$ cat config.mk
export PLATFORM = ihp-sg13g2
export DESIGN_NAME = e1rxfr
export DESIGN_NICKNAME = d
export VERILOG_FILES = /design/src/rtl/e1rxfr_pkg.sv /design/src/rtl/e1rxfr_tsc.sv /design/src/rtl/fflopx.sv /design/src/rtl/e1rxfr.sv
export SDC_FILE = /design/constraint.sdc
export NUM_CORES = 1
export LEC_CHECK = 0
export BUFFER_PORTS_ARGS = -buffer_cell sg13g2_buf_2
export CELL_PAD_IN_SITES_DETAIL_PLACEMENT = 1
export CELL_PAD_IN_SITES_GLOBAL_PLACEMENT = 1
export CORE_MARGIN = 17
export CORE_UTILIZATION = 44
export CTS_BUF_LIST = sg13g2_buf_8
export DETAILED_ROUTE_END_ITERATION = 8
export GPL_ROUTABILITY_DRIVEN = 0
export PLACE_DENSITY = 0.86
export SYNTH_ARGS = -nofsm -noshare
export SYNTH_HDL_FRONTEND = slang
export SYNTH_HIERARCHICAL = 1
export SYNTH_SLANG_ARGS = --single-unit
$ cat constraint.sdc
create_clock -name clk2 -period 1.4 [get_ports clk2]
set_clock_uncertainty 0.2 [all_clocks]
set_input_delay 0.28 -clock clk2 [delete_from_list [all_inputs] [get_ports clk2]]
set_output_delay 0.28 -clock clk2 [all_outputs]
set_load 0.005 [all_outputs]
$ cat src/rtl/e1rxfr_pkg.sv
// Shared E1 receive framer definitions: frame alignment pattern, frame size
// and framer state encoding.
package e1rxfr_pkg;

    localparam logic [6:0] FAS_PAT       = 7'b0011011;
    localparam int         E1_TS_PER_FRM = 32;

    typedef enum logic [1:0] {
        ST_HUNT    = 2'd0,
        ST_NFASCHK = 2'd1,
        ST_FASCHK  = 2'd2,
        ST_SYNC    = 2'd3
    } fr_state_e;

    function automatic logic is_fas(input logic [7:0] cb);
        return cb[6:0] == FAS_PAT;
    endfunction

endpackage

$ cat src/rtl/e1rxfr_tsc.sv
// Bit / timeslot / frame-parity counter for the E1 receive framer; a load
// re-anchors it on the bit after a FAS candidate (start of timeslot 1).
module e1rxtsc
    import e1rxfr_pkg::*;
(
    input  logic       clk2,
    input  logic       rst,
    input  logic       load,
    output logic [2:0] bitcnt,
    output logic [4:0] tscnt,
    output logic       fasfrm
);

    logic [2:0] bitcnt_q, bitcnt_d;
    logic [4:0] tscnt_q, tscnt_d;
    logic       fasfrm_q, fasfrm_d;

    always_comb begin
        bitcnt_d = bitcnt_q + 3'd1;
        tscnt_d  = tscnt_q;
        fasfrm_d = fasfrm_q;
        if (load) begin
            bitcnt_d = 3'd0;
            tscnt_d  = 5'd1;
            fasfrm_d = 1'b0;
        end else if (bitcnt_q == 3'd7) begin
            tscnt_d = (tscnt_q == 5'(E1_TS_PER_FRM - 1)) ? 5'd0 : tscnt_q + 5'd1;
            if (tscnt_q == 5'd0) fasfrm_d = ~fasfrm_q;
        end
    end

    always_ff @(posedge clk2) begin
        if (rst) begin
            bitcnt_q <= 3'd0;
            tscnt_q  <= 5'd0;
            fasfrm_q <= 1'b0;
        end else begin
            bitcnt_q <= bitcnt_d;
            tscnt_q  <= tscnt_d;
            fasfrm_q <= fasfrm_d;
        end
    end

    assign bitcnt = bitcnt_q;
    assign tscnt  = tscnt_q;
    assign fasfrm = fasfrm_q;

endmodule

$ cat src/rtl/fflopx.sv
// Generic W-bit register with synchronous active-high reset to zero.
module fflopx #(
    parameter int W = 1
) (
    input  logic         clk2,
    input  logic         rst,
    input  logic [W-1:0] d,
    output logic [W-1:0] q
);

    always_ff @(posedge clk2) begin
        if (rst) q <= '0;
        else     q <= d;
    end

endmodule

$ cat src/rtl/e1rxfr.sv
// E1 receive framer: G.706 FAS/NFAS alignment search and MSB-first
// deserialisation into timeslot-tagged bytes.
//
//   state      | meaning
//   HUNT       | test every bit position for FAS
//   NFASCHK    | candidate found, expect NFAS bit6=1 one frame later
//   FASCHK     | expect FAS again two frames after the candidate
//   SYNC       | aligned, emit bytes, count consecutive FAS errors
module e1rxfr
    import e1rxfr_pkg::*;
#(
    parameter int WID   = 8,
    parameter int LOSSN = 3
) (
    input  logic           clk2,
    input  logic           rst,
    input  logic           serin,
    output logic [WID-1:0] dataout,
    output logic           dovld,
    output logic [4:0]     tsnum,
    output logic           frmsync,
    output logic           ferr
);

    localparam int ECW = $clog2(LOSSN + 1);

    fr_state_e      state_q, state_d;
    logic [ECW-1:0] errcnt_q, errcnt_d;
    logic [WID-1:0] sr_q, sr_d;
    logic [WID-1:0] cb;
    logic [WID-1:0] dataout_d;
    logic [4:0]     tsnum_d;
    logic           dovld_d, frmsync_d, ferr_d;
    logic           tsc_load, fas_ok, byte_end, ts0_end;
    logic [2:0]     bitcnt;
    logic [4:0]     tscnt;
    logic           fasfrm;

    e1rxtsc u_tsc (
        .clk2   (clk2),
        .rst    (rst),
        .load   (tsc_load),
        .bitcnt (bitcnt),
        .tscnt  (tscnt),
        .fasfrm (fasfrm)
    );

    always_comb begin
        cb        = {sr_q[WID-2:0], serin};
        sr_d      = cb;
        fas_ok    = is_fas(cb);
        byte_end  = (bitcnt == 3'd7);
        ts0_end   = byte_end && (tscnt == 5'd0);
        state_d   = state_q;
        errcnt_d  = errcnt_q;
        ferr_d    = 1'b0;
        tsc_load  = 1'b0;
        case (state_q)
            ST_HUNT: begin
                if (fas_ok) begin
                    tsc_load = 1'b1;
                    state_d  = ST_NFASCHK;
                end
            end
            ST_NFASCHK: begin
                if (ts0_end) state_d = cb[6] ? ST_FASCHK : ST_HUNT;
            end
            ST_FASCHK: begin
                if (ts0_end) state_d = fas_ok ? ST_SYNC : ST_HUNT;
            end
            ST_SYNC: begin
                if (ts0_end && fasfrm) begin
                    if (fas_ok) begin
                        errcnt_d = '0;
                    end else begin
                        ferr_d = 1'b1;
                        if (errcnt_q == ECW'(LOSSN - 1)) begin
                            state_d  = ST_HUNT;
                            errcnt_d = '0;
                        end else begin
                            errcnt_d = errcnt_q + ECW'(1);
                        end
                    end
                end
            end
            default: state_d = ST_HUNT;
        endcase
        // A TS0 byte that coincides with loss of alignment is dropped.
        dovld_d   = (state_q == ST_SYNC) && byte_end && (state_d == ST_SYNC);
        frmsync_d = (state_d == ST_SYNC);
        dataout_d = dovld_d ? cb : dataout;
        tsnum_d   = dovld_d ? tscnt : tsnum;
    end

    always_ff @(posedge clk2) begin
        if (rst) begin
            state_q  <= ST_HUNT;
            errcnt_q <= '0;
            sr_q     <= '0;
        end else begin
            state_q  <= state_d;
            errcnt_q <= errcnt_d;
            sr_q     <= sr_d;
        end
    end

    fflopx #(.W(WID)) u_dataout (.clk2(clk2), .rst(rst), .d(dataout_d), .q(dataout));
    fflopx #(.W(5))   u_tsnum   (.clk2(clk2), .rst(rst), .d(tsnum_d),   .q(tsnum));
    fflopx #(.W(1))   u_dovld   (.clk2(clk2), .rst(rst), .d(dovld_d),   .q(dovld));
    fflopx #(.W(1))   u_frmsync (.clk2(clk2), .rst(rst), .d(frmsync_d), .q(frmsync));
    fflopx #(.W(1))   u_ferr    (.clk2(clk2), .rst(rst), .d(ferr_d),    .q(ferr));

endmodule

==> results of run 1 <==
-- worst min-delay path by stage --
stage | cells past startpoint | endpoint | from
3_3_place_gp | 1 | sr_q[5] | sr_q[4]
2_1_floorplan | 1 | sr_q[2] | sr_q[1]
4_1_cts | 2 | sr_q[0] | serin
6_report | 2 | sr_q[0] | serin
5_1_grt | 2 | sr_q[0] | serin
3_5_place_dp | 1 | sr_q[5] | sr_q[4]
-- critical path, cell delays in order, from the launching register on --
cell      delay (ns)
dfrbpq_2        0.18
nor4_2          0.14
nand4_1         0.13
o21ai_1         0.20
buf_4           0.18
mux2_2          0.18
nor2b_1         0.07
-- power by group through the flow --
| stage | clock [mW] | combinational (mW) | sequential, mW |
|---|---|---|---|
| 2_1_floorplan | 0 | 0.0247 | 1.42 |
| 3_3_place_gp | 0 | 0.0439 | 1.42 |
| 3_5_place_dp | 0 | 0.0460 | 1.42 |
| 4_1_cts | 0.778 | 0.0463 | 1.41 |
| 5_1_grt | 0.829 | 0.0556 | 1.41 |
| 6_report | 0.766 | 0.0493 | 1.41 |
-- layer usage --
layer | GRT usage (%) | vias up | wire length, um
Metal1 | - | 680 | -
Metal5 | 0 | - | 0
Metal4 | 0.1694 | 0 | 104
Metal3 | 8.425 | 19 | 2130
Metal2 | 16.97 | 570 | 3462
-- stage by stage --
step	setup slack [ns]	TNS, ns	hold slack [ns]	utilization, %	instances
finish	-0.01149	-0.01149	0.07745	58.54	236
detailed placement	-0.01199	-0.01199	0.07826	54.30	221
global route	-0.05627	-0.4770	0.06731	58.54	236
global placement	0.01927	0	0.07385	54.30	221
CTS	0.006002	0	0.07044	57.99	234
floorplan	0.001080	0	0.06467	-	187
-- synthesized netlist by cell type (2+ instances only) --
library cell	number	area, um2
buf_1	2	14.52
mux2_1	11	199.6
nand2_1	5	36.29
nand2b_1	3	27.22
xor2_1	2	29.03
o21ai_1	9	81.65
nand3_1	4	36.29
nand4_1	2	21.77
xnor2_1	2	29.03
mux2_2	4	79.83
or2_1	3	27.22
or4_1	2	29.03
tiehi	7	50.80
or4_2	2	32.66
nor2_1	9	65.32
and2_1	2	18.14
nor2b_1	20	181.4
dfrbpq_1	36	1764
inv_1	6	32.66
or3_1	5	63.50
nor4_2	2	43.55
nor2b_2	3	38.10
nor3_1	2	18.14
buf_4	2	29.03
a21oi_1	7	63.50
-- sequential cells by signal, summed over array words and instances (netlist names), 2 cells and up --
signal,cells
u_tsnum/q,5
u_tsc/bitcnt,3
u_tsc/tscnt,5
errcnt_q,2
state_q,2
u_dataout/q,8
sr_q,7
-- final cells by class --
type	count	area, um2	share of cell area (%)
flip-flops and latches	36	1767	45.54
multi-input cells	104	1205	31.04
clock inverters	4	21.77	0.5610
clock buffers	9	212.3	5.470
tie cells	36	261.3	6.732
inverters	6	32.66	0.8415
repair buffers	41	381.0	9.818
-- kinds of logic (layout without fill, tap and decap cells) --
family	Yosys count	count (layout)	share of synthesized area, %
buffers and inverters	11	60	3.898
AOI/OAI and AO/OA	18	18	5.467
DFF	36	36	56.55
and+or+nand+nor	67	67	21.64
other	7	36	1.629
xor gates and xnor gates	4	4	1.862
muxes	15	15	8.959
-- repair_timing --
item                       in CTS  in global routing
resized for setup               1                  9
setup buffers                   0                  2
pin swaps                       2                  8
setup endpoints to repair       4                 23
==> results.md, run 1 <==
* Sink Count at 36
* Warnings, synthesis at 9
* Sw Ratio at 14.56%
* Sw Pwr at 0.3243 mW
* Max Fclk at 708.5 MHz
* Failing checks: negative setup slack
* Max Cap Violations at 0
* Number of synthesized register bits at 36
* Actual slew at the worst max-slew pin at 0.2042 ns
* Max-fanout violation count at 0
* Cell Area, Synth at 0.003119 mm2
* Post-Syn Instances at 158
* HP Class: input port to register
* RSZ-0062 raised after global routing: true
* Filler Cell Count at 437
* Initial Utilization at 47.04%
* Overflow after GRT at 0
* Sequential area share after synthesis at 56.55%
* CP Launch Point: u_tsc/tscnt[4]
* Clock Pin Slew Worst Setup and Hold Paths at 0.03 ns
* Initial DRC Count at 98
* Hold-fix buffers, CTS at 0
* Clk pwr share at 34.4%
* Worst-Skew Late Latency at 0.17 ns
* Layout cell share with drive strength beyond 1 at 22.46%
* Global-route wire length before repair at 9.201 mm
* Status: complete, but fails checks
* Final Hold Fails at 0
* Setup crit start kind: register
* Port buffer count at 18
* Power density cells at 573.8 mW/mm2
* Total power draw at 2.227 mW
* Ys flop type: dfrbpq_1
* Final count of pins violating max slew at 0
* Minimum clock period after layout at 1.411 ns
* Most common cell after layout, fill and taps aside: tiehi
* DRC at 0
* Root buf cell: buf_8
* Vias in the first global route at 1,403
* H-tree levels at 3
* DR vias/cell at 5.377
* Fin area at 0.003881 mm2
* Flop-to-flop setup slack at -0.01 ns
* Setup CP Type: register to register
* Worst R2R Path Depth at 6
* Number of diodes at 0
* Logic pwr share at 2.2%
* RR Endpoint: u_tsnum/q[4]
* Floorplan row count at 21
* # setup viols final at 1
* Final #Nets at 237
* Seq pwr share at 63.4%
* DP Area at 0.003600 mm2
* Most frequent cells in the layout: tiehi (36), dfrbpq_1 (34), buf_2 (24), nor2b_1 (19), buf_1 (14)
* Detail Placement HPWL at 4.059 mm
* Gr usage total at 6.115%
* Wire per inst at 24.14 um
* Crit path to: u_tsnum/q[4]
* Worst EP required at 1.25 ns
* Well tap count at 0
* Setup ws final at -0.01149 ns
* Die Span Y at 118.2 um
* Peak supply drop at 2.963 mV
* Synthesis-to-finish area growth at 24.43%
* Bufs on Longest Clock Path at 2
* Worst setup EP type: register
* Core area at 0.006630 mm2
* Relative slew slack at 91.86%
* CTS tree: done
* Int Pwr at 1.902 mW
* DRT Pass-1 Iters at 4
* Routed via count at 1,269
* Syn avg cell area at 19.74 um2
* Worst Path Max Fanout at 6
* Worst Path Arrival at 1.26 ns
* Post-route ant nets at 0
* IO Count at 19
* Synth unique cells at 31
* Full die area at 0.01397 mm2
* Period utilization at 100.8%
* Initial antenna violation count at 0
* Die X at 118.2 um
* Reg2Reg Launch Point: u_tsc/tscnt[4]
* Largest net degree at the start of global routing at 9
* CTS buffer count at 9
* Leakage power at 169.0 nW
* Final WL at 5.697 mm
Power figures use the tool's default switching activity.
==> inputs of run 2 (changes only) <==
--- a/config.mk
+++ b/config.mk
@@ -10,7 +10,7 @@
 export CELL_PAD_IN_SITES_GLOBAL_PLACEMENT = 1
 export CORE_MARGIN = 17
 export CORE_UTILIZATION = 44
-export CTS_BUF_LIST = sg13g2_buf_8
+export CTS_BUF_LIST = sg13g2_buf_4
 export DETAILED_ROUTE_END_ITERATION = 8
 export GPL_ROUTABILITY_DRIVEN = 0
 export PLACE_DENSITY = 0.86
==> results.md, run 2 (synthesis results as in run 1) <==
* Status: finished, final reports clean
* CP delay by family, top: simple AND/OR/NAND/NOR gates
* Max FFs per register at 8 (unchanged)
* Period utilization at 99.62% (-1.2 points)
* Power density cells at 505.8 mW/mm2 (-12%)
* Bufs on Longest Clock Path at 2 (unchanged)
* HP Class: input port to register
* Max-fanout violation count at 0 (unchanged)
* Sink Count at 36 (unchanged)
* Post-route ant nets at 0 (unchanged)
* Max Fclk at 717.0 MHz (+1.2%)
* CTS tree: done
* Number of diodes at 0 (unchanged)
* Most frequent cells in the layout: tiehi (36), dfrbpq_1 (30), buf_2 (23), nor2b_1 (18), buf_1 (15)
* Die Span Y at 118.2 um (unchanged)
* Initial antenna violation count at 0 (unchanged)
* Seq pwr share at 72.4% (+9.0 points)
* Routed via count at 1,277 (+0.63%)
* Port buffer count at 18 (unchanged)
* Setup ws final at 0.005293 ns (+0.01678 ns)
* Detail Placement HPWL at 4.059 mm (unchanged)
* Final count of pins violating max slew at 0 (unchanged)
* Wire per inst at 24.29 um (+0.61%)
* Hold-fix buffers, CTS at 0 (unchanged)
* Leakage power at 168.5 nW (-0.35%)
* Actual slew at the worst max-slew pin at 0.2327 ns (+0.02855 ns)
* Initial DRC Count at 81 (-17%)
* # setup viols final at 0 (-1)
* Setup CP Type: register to register
* Fin cells at 237 (+0.42%)
* DR vias/cell at 5.388 (+0.21%)
* Floorplan row count at 21 (unchanged)
* Max Cap Violations at 0 (unchanged)
* Well tap count at 0 (unchanged)
* H-tree levels at 3 (unchanged)
* Peak supply drop at 4.755 mV (+60%)
* Layout cell share with drive strength beyond 1 at 24.47% (+2.0 points)
* Final hold slack at 0.02259 ns (-0.05486 ns)
* Vias in the first global route at 1,414 (+0.78%)
* Most common cell after layout, fill and taps aside: tiehi
* Worst Path Max Fanout at 6 (unchanged)
* Setup crit start kind: register
* Synthesis-to-finish area growth at 23.33%
* Slowest CP cell: dfrbpq_2
* Initial Utilization at 47.04% (unchanged)
* Register bank with the most flops: u_dataout/q
* Cell Chain, Critical Path: nor4_2 > nand4_1 > o21ai_1 > buf_2 > buf_8 > mux2_2 > nor2b_2
* Root buf cell: buf_4
* CP bufs+invs at 2 (+1)
* DP Worst Slack at -0.01199 ns (unchanged)
* Worst EP required at 1.31 ns (+0.06 ns)
* CTS buffer count at 9 (unchanged)
* Worst-Skew Late Latency at 0.22 ns (+0.05 ns)
* Clk pwr share at 25.0% (-9.4 points)
* Global-route wire length before repair at 9.136 mm (-0.71%)
* Minimum clock period after layout at 1.395 ns (-0.01678 ns)
* Full die area at 0.01397 mm2 (unchanged)
* Final #Nets at 238 (+0.42%)
* Worst setup EP type: register
* Sw Ratio at 14.50% (-0.061 points)
* Core area at 0.006630 mm2 (unchanged)
* Final Hold Fails at 0 (unchanged)
* Die X at 118.2 um (unchanged)
* RSZ-0062 raised after global routing: true
* Regs by FF count: u_dataout/q: 8 flops, sr_q: 7 flops
* Flop-to-flop setup slack at 0.005 ns (+0.02 ns)
* Sw Pwr at 0.2821 mW (-13%)
* DRC at 0 (unchanged)
* DP Cell Count at 221 (unchanged)
* Final WL at 5.756 mm (+1.0%)
* Gr usage total at 5.990% (-0.12 points)
* Clock Pin Slew Worst Setup and Hold Paths at 0.04 ns (about the same)
* Logic pwr share at 2.7% (+0.5 points)
* Relative slew slack at 90.72% (-1.1 points)
* Final Util at 58.02% (-0.52 points)
* Crit-path max cell delay at 0.21 ns (about the same)
* Largest net degree at the start of global routing at 9 (unchanged)
* Overflow after GRT at 0 (unchanged)
* Int Pwr at 1.663 mW (-13%)
* DRT Pass-1 Iters at 4 (unchanged)
* IO Count at 19 (unchanged)
* Total power draw at 1.946 mW (-13%)
* Worst Path Arrival at 1.30 ns (+0.04 ns)
## run 2: final timing paths
kind	startpoint	end	depth (start not counted)
setup / recovery	u_tsc/tscnt[0]	u_tsnum/q[4]	7
hold / removal	serin	sr_q[0]	2
setup reg to reg	u_tsc/tscnt[0]	u_tsnum/q[4]	7
hold reg to reg	sr_q[4]	sr_q[5]	1
## run 2: layer usage
layer / GRT usage, % / up-vias / wire [um]
Metal3: 8.502 / 19 / 2145
Metal2: 16.46 / 576 / 3550
Metal4: 0 / 0 / 60
Metal1: - / 682 / -
Metal5: 0 / - / 0
## run 2: cell type report
class / instances / area, um2
Timing Repair Buffer: 42 / 411.9
Clock buffer: 9 / 130.6
Sequential cell: 36 / 1774
Multi-Input combinational cell: 104 / 1214
Inverter: 6 / 32.66
Tie cell: 36 / 261.3
Fill cell: 444 / 2783
Clock inverter: 4 / 21.77
## run 2: metrics by stage
| stage | setup TNS (ns) | instance area, um2 |
|---|---|---|
| after detailed placement | -0.01199 | 3600 |
| after global routing | -0.7403 | 3847 |
| after floorplan | 0 | 3331 |
| after global placement | 0 | 3600 |
| after CTS | 0 | 3763 |
| final | 0 | 3847 |
## run 2: timing repair
item                                    4_1_cts  5_1_grt
endpoints found under the hold margin         0        0
pin swaps                                     2       10
setup buffers                                 0        3
endpoints found under the setup margin        5       22
resized for setup                             1       15
## run 2: power groups by stage
stage                     sequential [mW]  combinational [mW]  clock (mW)
after floorplan                      1.42              0.0247           0
after global placement               1.42              0.0439           0
after detailed placement             1.42              0.0460           0
after CTS                            1.41              0.0464       0.500
after global routing                 1.41              0.0574       0.548
final                                1.41              0.0518       0.486
